==> src/rtl/lcd_bus_controller.sv <==
// HD44780 bus write sequencer: SETUP -> EN_HI -> HOLD -> WAIT, one shared down-counter.
// Define LCD_BUSY_POLL_EN to replace the fixed WAIT with busy-flag read polling.
module lcd_bus_controller #(
  parameter int SETUP_CYC     = 3,
  parameter int EN_HIGH_CYC   = 12,
  parameter int HOLD_CYC      = 1,
  parameter int WAIT_CYC      = 2000,
  parameter int LONG_WAIT_CYC = 80000
) (
  input  logic       iCLK,
  input  logic       iRST_N,
  input  logic [7:0] iDATA,
  input  logic       iRS,
  input  logic       iStart,
  output logic       oBusy,
  output logic       oDone,
  inout  wire  [7:0] LCD_DATA,
  output logic       LCD_RW,
  output logic       LCD_EN,
  output logic       LCD_RS
);

  localparam int CNT_W = ($clog2(LONG_WAIT_CYC + 1) > 17) ? $clog2(LONG_WAIT_CYC + 1) : 17;

  // Counter reload values: a state lasting N cycles loads N-1 and leaves at zero.
  localparam logic [CNT_W-1:0] SETUP_LD = CNT_W'(SETUP_CYC - 1);
  localparam logic [CNT_W-1:0] EN_LD    = CNT_W'(EN_HIGH_CYC - 1);
  localparam logic [CNT_W-1:0] HOLD_LD  = CNT_W'(HOLD_CYC - 1);
  localparam logic [CNT_W-1:0] WAIT_LD  = CNT_W'(WAIT_CYC - 1);
  localparam logic [CNT_W-1:0] LONG_LD  = CNT_W'(LONG_WAIT_CYC - 1);

  typedef enum logic [2:0] {
    IDLE,
    SETUP,
    EN_HI,
    HOLD,
    WAIT
  } state_t;

  state_t           state, state_n;
  logic [CNT_W-1:0] cnt, cnt_n;
  logic [7:0]       data_q;
  logic             accept, finish;

`ifdef LCD_BUSY_POLL_EN
  logic             rw_q, oe_q, polling, busy_flag, start_read;

  assign LCD_RW   = rw_q;
  assign LCD_DATA = oe_q ? data_q : 8'hzz;
`else
  logic             is_long;

  // Clear display (0x01) and return home (0x02/0x03) need the long execution delay.
  assign is_long  = !LCD_RS && (data_q[7:2] == 6'd0);
  assign LCD_RW   = 1'b0;
  assign LCD_DATA = data_q;
`endif

  always_comb begin
    // NOTE: every output of this block gets a default first so no path infers a latch.
    state_n = state;
    cnt_n   = cnt;
    accept  = 1'b0;
    finish  = 1'b0;
`ifdef LCD_BUSY_POLL_EN
    start_read = 1'b0;
`endif
    case (state)
      IDLE: begin
        if (iStart) begin
          accept  = 1'b1;
          state_n = SETUP;
          cnt_n   = SETUP_LD;
        end
      end
      SETUP: begin
        if (cnt == '0) begin
          state_n = EN_HI;
          cnt_n   = EN_LD;
        end else begin
          cnt_n = cnt - 1'b1;
        end
      end
      EN_HI: begin
        if (cnt == '0) begin
          state_n = HOLD;
          cnt_n   = HOLD_LD;
        end else begin
          cnt_n = cnt - 1'b1;
        end
      end
      HOLD: begin
        if (cnt == '0) begin
`ifdef LCD_BUSY_POLL_EN
          if (polling && !busy_flag) begin
            finish = 1'b1;
          end else begin
            start_read = 1'b1;
            state_n    = SETUP;
            cnt_n      = SETUP_LD;
          end
`else
          state_n = WAIT;
          cnt_n   = is_long ? LONG_LD : WAIT_LD;
`endif
        end else begin
          cnt_n = cnt - 1'b1;
        end
      end
      WAIT: begin
        if (cnt == '0) begin
          finish = 1'b1;
        end else begin
          cnt_n = cnt - 1'b1;
        end
      end
      default: state_n = IDLE;
    endcase
    if (finish) begin
      state_n = IDLE;
      cnt_n   = '0;
    end
  end

  always_ff @(posedge iCLK or negedge iRST_N) begin
    if (!iRST_N) begin
      state  <= IDLE;
      cnt    <= '0;
      LCD_EN <= 1'b0;
      LCD_RS <= 1'b0;
      data_q <= 8'h00;
      oBusy  <= 1'b0;
      oDone  <= 1'b0;
`ifdef LCD_BUSY_POLL_EN
      rw_q      <= 1'b0;
      oe_q      <= 1'b1;
      polling   <= 1'b0;
      busy_flag <= 1'b0;
`endif
    end else begin
      // NOTE: state registers use non-blocking assignments so every flop samples pre-edge values.
      state  <= state_n;
      cnt    <= cnt_n;
      LCD_EN <= (state_n == EN_HI);
      oBusy  <= (state_n != IDLE);
      oDone  <= finish;
      if (accept) begin
        LCD_RS <= iRS;
        data_q <= iDATA;
      end
`ifdef LCD_BUSY_POLL_EN
      if (accept) begin
        rw_q <= 1'b0;
        oe_q <= 1'b1;
      end
      if (start_read) begin
        LCD_RS  <= 1'b0;
        rw_q    <= 1'b1;
        oe_q    <= 1'b0;
        polling <= 1'b1;
      end
      if (finish) begin
        rw_q    <= 1'b0;
        oe_q    <= 1'b1;
        polling <= 1'b0;
      end
      // DB7 is valid late in the EN pulse; take it on the final EN_HI cycle.
      if (state == EN_HI && cnt == '0) begin
        busy_flag <= LCD_DATA[7];
      end
`endif
    end
  end

endmodule
==> config.mk <==
export PLATFORM = ihp-sg13g2
export DESIGN_NAME = lcd_bus_controller
export DESIGN_NICKNAME = d
export VERILOG_FILES = /design/src/rtl/lcd_bus_controller.sv
export SDC_FILE = /design/constraint.sdc
export NUM_CORES = 1
export LEC_CHECK = 0
export ABC_AREA = 0
export CAP_MARGIN = 20
export CORE_AREA = 22 22 106 109
export CTS_CLUSTER_SIZE = 8
export DETAILED_ROUTE_END_ITERATION = 16
export DIE_AREA = 0 0 128 131
export DONT_BUFFER_PORTS = 1
export PLACE_DENSITY_LB_ADDON = 0.25
export SLEW_MARGIN = 20
export SYNTH_ARGS = -nofsm -noshare
export SYNTH_HDL_FRONTEND = slang
export SYNTH_SLANG_ARGS = --single-unit
==> constraint.sdc <==
create_clock -name iCLK -period 3.9 [get_ports iCLK]
set_input_delay 0.39 -clock iCLK [delete_from_list [all_inputs] [get_ports iCLK]]
set_output_delay 0.39 -clock iCLK [all_outputs]
set_load 0.01 [all_outputs]
Word-level counts from Yosys, hierarchy flattened
Index checks and enable logic that the tools add are counted.
Cells by class
  add/subtract/negate cells: 1
  $mul: 0
  divide/modulo/power cells: 0
  order comparisons: 0
  eq/ne operators: 7
  shift-type cells: 0
  multiplexer cells: 18
  bitwise logic cells: 0
  reduce and logical (&&, ||, !) cells: 8
Operators by type and width (count)
  two-way mux 17 bit: 7
  one-hot mux 17 bit (5 select lines): 1
  logical NOT 17 bit: 1
  subtractor 17 x 1 -> 17 bit (second input constant): 1
  two-way mux 3 bit: 5
  one-hot mux 3 bit (5 select lines): 1
  == test 3 x 2 -> 1 bit (second input constant): 3
  logical NOT 6 bit: 1
  != test 3 bit (second input constant): 2
  nonzero test 6 bit: 1
  two-way mux 1 bit: 4
  == test 3 x 1 -> 1 bit (second input constant): 1
  == test 3 bit (second input constant): 1
  logical NOT 3 bit: 1
  AND reduction 3 bit: 1
  nonzero test 3 bit: 1
  logical AND 1 bit: 1
  logical NOT 1 bit: 1
Storage, ports and cells
  register bits: 32
  latch bits: 0
  RAM bits: 0
  bits in read-only memories: 0
  input bits: 12
  memories: 0

Logic depth before layout (Yosys ltp)
Gate-level depths: netlist (run 1).
  depth after elaboration: 6
  gate-level depth with buffers: 8
  depth with buffers taken out: 6

Worst setup path after synthesis (run 1)
No wires, ideal clock.
  kind: flip-flop to flip-flop
  start point: reg cnt[0]
  end point: reg cnt[7]
  arrival time: 1.251 ns
  required time: 3.777 ns
  path slack: 2.526 ns
  stages on the path, launching flop included: 8
  buffers on the path: 2
  period minus slack after synthesis: 1.374 ns
  cells stage by stage: dfrbpq_1 -> buf_16 -> or4_1 -> buf_4 -> nor4_2 -> nand3_1 -> a22oi_1 -> o21ai_1
On the way
  longest elaborated chain between the ends: 5
RTL lines
  start, declared: line 41  | logic [CNT_W-1:0] cnt, cnt_n;
  start signal, assigned: line 143  | cnt <= cnt_n;
  parallel branches: the longest is 5 deep, another holds subtractor 17 x 1 -> 17 bit
Several ways; the timed one is not identified. The select of a mux whose other input is x is not followed.
A chain may end at the register's enable or synchronous reset.

Final worst setup path (run 1)
  start point: reg cnt[1]
  end point: reg cnt[7]
Same word-level chain as after synthesis.

==> results of run 1 <==
-- kinds of logic (layout without fill, tap and decap cells) --
family          count (synthesis)  after routing  share of synthesized area [%]
flops                          32             32                           46.4
simple gates                   88             88                           24.1
buf+inv                        23             30                           5.74
other cells                     1              1                          0.215
xor+xnor                        3              3                           1.29
mux                            10             10                           5.36
compound gates                 59             59                           16.9
-- cell usage in the layout (no fill, tap or decap), drive strengths merged --
cell type	netlist	layout
nand3	9	9
a21oi	14	14
a22oi	3	3
or2	3	3
a21o	2	2
or4	4	4
nand2b	4	4
and3	2	2
o21ai	38	38
nand4	1	1
nor4	8	8
buf	12	19
dfrbpq	32	32
xnor2	3	3
tielo	1	1
nor2b	4	4
nor3	11	11
inv	11	11
mux2	10	10
nor2	22	22
or3	4	4
a221oi	2	2
nand2	16	16
-- metal layers --
layer	vias up	wire, um
Metal1	806	-
Metal5	-	15
Metal2	760	3170
Metal4	2	158
Metal3	45	2860
-- path summary, 6_finish.rpt --
kind                                startpoint                      end  slack, ns  depth (start not counted)
setup / recovery            cnt[1]$_DFFE_PN0P_       cnt[7]$_DFFE_PN0P_       2.23                          6
hold / removal                          iRST_N      cnt[13]$_DFFE_PN0P_       0.27                          0
setup reg to reg            cnt[1]$_DFFE_PN0P_       cnt[7]$_DFFE_PN0P_       2.23                          6
hold reg to reg            cnt[13]$_DFFE_PN0P_      cnt[13]$_DFFE_PN0P_       0.30                          2
max in group asynchronous               iRST_N          oBusy$_DFF_PN0_       3.59                          0
min in group iCLK                     iDATA[2]  LCD_DATA[2]$_DFFE_PN0P_       0.30                          1
-- layout make-up --
| class | instances | area [um^2] |
|---|---|---|
| repair buffers | 10 | 72.6 |
| multi-input cells | 160 | 1610 |
| clock buffers | 9 | 131 |
| tie cells | 1 | 7.26 |
| inverters | 11 | 61.7 |
| flip-flops and latches | 32 | 1570 |
| fillers | 395 | 3490 |
-- flip-flops by register name, summed over array words and instances, names as in the netlist --
| signal | count |
|---|---|
| LCD_DATA | 8 |
| LCD_EN | 1 |
| oDone | 1 |
| cnt | 17 |
| state | 3 |
| LCD_RS | 1 |
| oBusy | 1 |
-- metrics by stage --
stage	total power, uW	hold slack [ns]	utilization (%)	worst slack (ns)	area (um^2)
2_1_floorplan	839	0.265	-	2.53	3380
3_3_place_gp	871	0.279	47.8	2.33	3320
3_5_place_dp	876	0.287	47.8	2.28	3320
4_1_cts	1040	0.278	49.7	2.28	3450
5_1_grt	1090	0.269	49.7	2.18	3450
6_report	1040	0.266	49.7	2.23	3450
-- power by group through the flow --
stage	combinational, uW	clock [uW]	sequential, uW
after floorplan	211	0	627
after global placement	227	0	643
after detailed placement	231	0	646
after CTS	232	165	641
after global routing	263	176	651
final	237	160	642
==> flow_metrics.py, run 1 <==
metrics = {
    "run_status": {
        "outcome": "completed",
    },
    "power_and_ir_drop": {
        "cellPowerDensity_mw_per_mm2": 301,
        "leakage_uw": 0.234,
        "p_seq_share_pct": 61.8,
        "power_frac_comb_pct": 22.8,
        "irDropWorstVdd_uv": 2610,
        "p_switching_uw": 288,
        "intPower_uw": 751,
        "p_sw_share_pct": 27.7,
        "p_clk_share_pct": 15.4,
    },
    "critical_path": {
        "crit_arrival_ns": 1.78,
        "crit_chain": "or4_1, nor4_2, buf_1, nand3_1, a22oi_1, o21ai_1",
        "end_kind": "flop",
        "worst_path_max_delay_cell": "or4_1",
        "cp_num_buf_inv": 1,
        "cp_max_fo": 8,
        "max_stage_delay_ns": 0.32,
        "worstSetupPathType": "flop to flop",
        "start_kind": "flop",
        "required_ns": 4.00,
        "crit_family": "simple AND/OR/NAND/NOR gates",
    },
    "sta": {
        "skew_ns": 0.00616,
        "slew_headroom_pct": 82.5,
        "rsz0062_at_grt": "false",
        "drv_slew": 0,
        "maxClockFrequency_mhz": 597,
        "tightest_slew_ns": 0.439,
        "tns_ns": 0,
        "fanout_violations": 0,
        "finalHoldViolations": 0,
        "fin_crit_sh_pct": 42.9,
        "setup_viol": 0,
        "fin_crit_ns": 1.67,
    },
    "place": {
        "gp_congestion": 0.493,
        "port-buffer-count": 0,
        "dp_hpwl_mm": 4.63,
        "placed_cells": 214,
    },
    "synthesis": {
        "ys_ff_latch": 32,
        "synthFlopType": "dfrbpq_1",
        "yosysSeqAreaShare_pct": 46.4,
        "postSynthAreaPerCell_um2": 15.7,
        "netlist.area_leader.share_pct": 46.4,
        "yosysMostFrequentCell": "o21ai_1",
        "synth_area_leaders": "dfrbpq_1 46%, o21ai_1 10%, mux2_1 5.4%",
        "synth_cell_type_count": 31,
        "synth_cells": 216,
        "yosysWarnings": 1,
        "synthTopCellsByCount": "38 x o21ai_1, 32 x dfrbpq_1, 22 x nor2_1",
        "synth_top_cell_by_area": "dfrbpq_1",
        "netlist_area_mm2": 0.00338,
        "synth_fp_nets": 228,
    },
    "clocking": {
        "root_buffer": "buf_4",
        "cts_tree": "done",
        "hold_buffers": 0,
        "cts_buffers": 9,
        "cts_setup_buffers": 0,
        "htree_levels": 3,
        "clk_pin_slew_ns": 0.04,
        "insertion_delay_ns": 0.22,
        "clock_sinks": 32,
        "cts_resized": 0,
        "cts_max_path_buffers": 2,
    },
    "route": {
        "ant_nets": 0,
        "dr.pass1.iters": 4,
        "first_iter_violations": 113,
        "vias": 1613,
        "drcViolationCount": 0,
        "totalWireLength_mm": 6.21,
        "viasPerCell": 7.23,
        "wl_per_cell_um": 27.8,
    },
    "die": {
        "nWellTaps": 0,
        "die-area_mm2": 0.0168,
        "die_x_um": 128,
        "start_util_pct": 48.7,
        "io_pins": 25,
        "die_h_um": 131,
        "core_mm2": 0.00695,
        "rows": 22,
    },
    "global_routing": {
        "metal4_usage_pct": 0,
        "antenna_found_initial": 0,
        "gr-total-overflow": 0,
        "grt_busiest_layer": "Metal2",
        "grt_usage_pct": 5.40,
        "gr-usage-metal2_pct": 13.6,
        "grt_max_degree": 33,
        "use_metal3_pct": 8.51,
        "grt_pass1_wl_mm": 10.0,
        "grt_pass1_vias": 1562,
    },
    "layout": {
        "final_cells": 223,
        "area_growth_pct": 2.09,
        "drive_above_1_share_pct": 8.07,
        "nets": 237,
        "n_antenna_cell": 0,
    },
    "worst_hold_path": {
        "worstHoldPathType": "input pin to async pin",
    },
    "run": {
        "maxCapViolations": 0,
    },
}
(Power assumes the default switching activity.)
==> inputs of run 2 (changes only) <==
==> constraint.sdc (replaced) <==
create_clock -name iCLK -period 1.6 [get_ports iCLK]
set_input_delay 0.16 -clock iCLK [delete_from_list [all_inputs] [get_ports iCLK]]
set_output_delay 0.16 -clock iCLK [all_outputs]
set_load 0.01 [all_outputs]
==> run 2 against run 1 <==
Net effect: combinational power up 140%; routed wire length shrank 3.1%; cell count up 1.8%; global-route usage is 0.21 points lower; sequential power increased by 140%; flip-flop and latch count did not move; largest cell class unchanged; largest power group unchanged; highest routed layer unchanged.
==> flow_metrics.py, run 2 (synthesis gave the netlist of run 1 again) <==
metrics = {
    "die": {
        "die_h_um": 131,
        "core_mm2": 0.00695,
        "rows": 22,
        "die-area_mm2": 0.0168,
        "io_pins": 25,
        "die_x_um": 128,
        "start_util_pct": 48.7,
        "nWellTaps": 0,
    },
    "layout": {
        "nets": 241,
        "stdcell_area_mm2": 0.00348,
        "largest_register_ffs": 17,
        "n_antenna_cell": 0,
        "final_cell_mix": "38 x o21ai_1, 32 x dfrbpq_1, 22 x nor2_1",
        "layout_commonest_cell": "o21ai_1",
        "drive_above_1_share_pct": 8.37,
        "area_growth_pct": 3.00,
        "largest_register": "cnt",
    },
    "sta": {
        "fanout_violations": 0,
        "setup_viol": 0,
        "finalHoldViolations": 0,
        "maxClockFrequency_mhz": 682,
        "fin_crit_sh_pct": 91.6,
        "tns_ns": 0,
        "slew_headroom_pct": 84.9,
        "skew_ns": 0.00954,
        "rsz0062_at_grt": "false",
        "fin_crit_ns": 1.47,
        "setup_ws_ns": 0.134,
        "drv_slew": 0,
        "tightest_slew_ns": 0.378,
    },
    "place": {
        "port-buffer-count": 0,
        "dp_worst_setup_slack_ns": 0.143,
        "post_dp_cell_area_mm2": 0.00335,
        "gp_congestion": 0.519,
        "dp_hpwl_mm": 4.56,
    },
    "critical_path": {
        "worstSetupPathType": "flop to flop",
        "crit_chain": "or4_1, nor4_2, buf_2, nand2_1, a221oi_1, o21ai_1",
        "required_ns": 1.69,
        "cp_max_fo": 8,
        "crit_arrival_ns": 1.56,
        "start_kind": "flop",
        "end_kind": "flop",
        "worst_path_max_delay_cell": "or4_1",
        "max_stage_delay_ns": 0.30,
    },
    "power_and_ir_drop": {
        "leakage_uw": 0.227,
        "irDropWorstVdd_uv": 11500,
        "cellPowerDensity_mw_per_mm2": 722,
    },
    "global_routing": {
        "grt_max_degree": 33,
        "gr-total-overflow": 0,
        "grt_pass1_wl_mm": 9.72,
        "grt_usage_pct": 5.19,
        "antenna_found_initial": 0,
        "grt_pass1_vias": 1614,
    },
    "clocking": {
        "cts_max_path_buffers": 2,
        "insertion_delay_ns": 0.22,
        "clock_sinks": 32,
        "clk_pin_slew_ns": 0.04,
        "cts_buffers": 9,
        "cts_resized": 0,
        "cts_tree": "done",
        "hold_buffers": 0,
        "cts_setup_buffers": 0,
        "root_buffer": "buf_4",
        "htree_levels": 3,
    },
    "run": {
        "maxCapViolations": 0,
    },
    "route": {
        "ant_nets": 0,
        "viasPerCell": 7.15,
        "vias": 1623,
        "dr.pass1.iters": 4,
        "first_iter_violations": 148,
        "wl_per_cell_um": 26.5,
        "drcViolationCount": 0,
        "totalWireLength_mm": 6.02,
    },
    "worst_hold_path": {
        "worstHoldPathType": "input pin to async pin",
    },
    "run_status": {
        "outcome": "completed",
    },
}
[run 2: through the flow]
| stage | utilization (%) | std cells | hold WS (ns) | power (uW) |
|---|---|---|---|---|
| 2_1_floorplan | - | 216 | 0.257 | 2040 |
| 3_3_place_gp | 48.3 | 218 | 0.278 | 2120 |
| 3_5_place_dp | 48.3 | 218 | 0.279 | 2130 |
| 4_1_cts | 50.2 | 227 | 0.0450 | 2520 |
| 5_1_grt | 50.2 | 227 | 0.0281 | 2650 |
| 6_report | 50.2 | 227 | 0.0378 | 2520 |
[run 2: final timing paths]
kind                                      from                       to  slack (ns)  depth (start not counted)
max                         cnt[1]$_DFFE_PN0P_       cnt[6]$_DFFE_PN0P_        0.13                          6
min                                     iRST_N      cnt[15]$_DFFE_PN0P_        0.04                          0
max reg2reg                 cnt[1]$_DFFE_PN0P_       cnt[6]$_DFFE_PN0P_        0.13                          6
min reg2reg                cnt[13]$_DFFE_PN0P_      cnt[13]$_DFFE_PN0P_        0.29                          2
max in group asynchronous               iRST_N  LCD_DATA[3]$_DFFE_PN0P_        1.53                          0
min in group iCLK                     iDATA[2]  LCD_DATA[2]$_DFFE_PN0P_        0.07                          1
[run 2: critical path, delay by kind of cell (launching register included)]
family,cells,cell delay (ns)
AO/OA/AOI/OAI,2,0.25
flip-flops,1,0.23
AND/OR/NAND/NOR,3,0.66
buffers and inverters,1,0.19
[run 2: layout make-up]
class | instances | area, um^2
clock buffer | 9 | 131
fill | 416 | 3460
inverter | 11 | 61.7
multi-input combinational | 160 | 1610
sequential | 32 | 1570
tie | 1 | 7.26
timing repair buffer | 14 | 103
[run 2: layer usage]
| metal | part of all wire (%) | wire length [um] | GRT usage (%) |
|---|---|---|---|
| Metal3 | 46 | 2740 | 8.38 |
| Metal4 | 5.9 | 355 | 0 |
| Metal2 | 48 | 2890 | 12.8 |
| Metal5 | 0.55 | 33 | 0 |
[run 2: power breakdown]
part	switching, uW	total [uW]	internal (uW)
sequential	167	1560	1400
combinational	334	564	231
clock	184	389	205
total	684	2520	1830
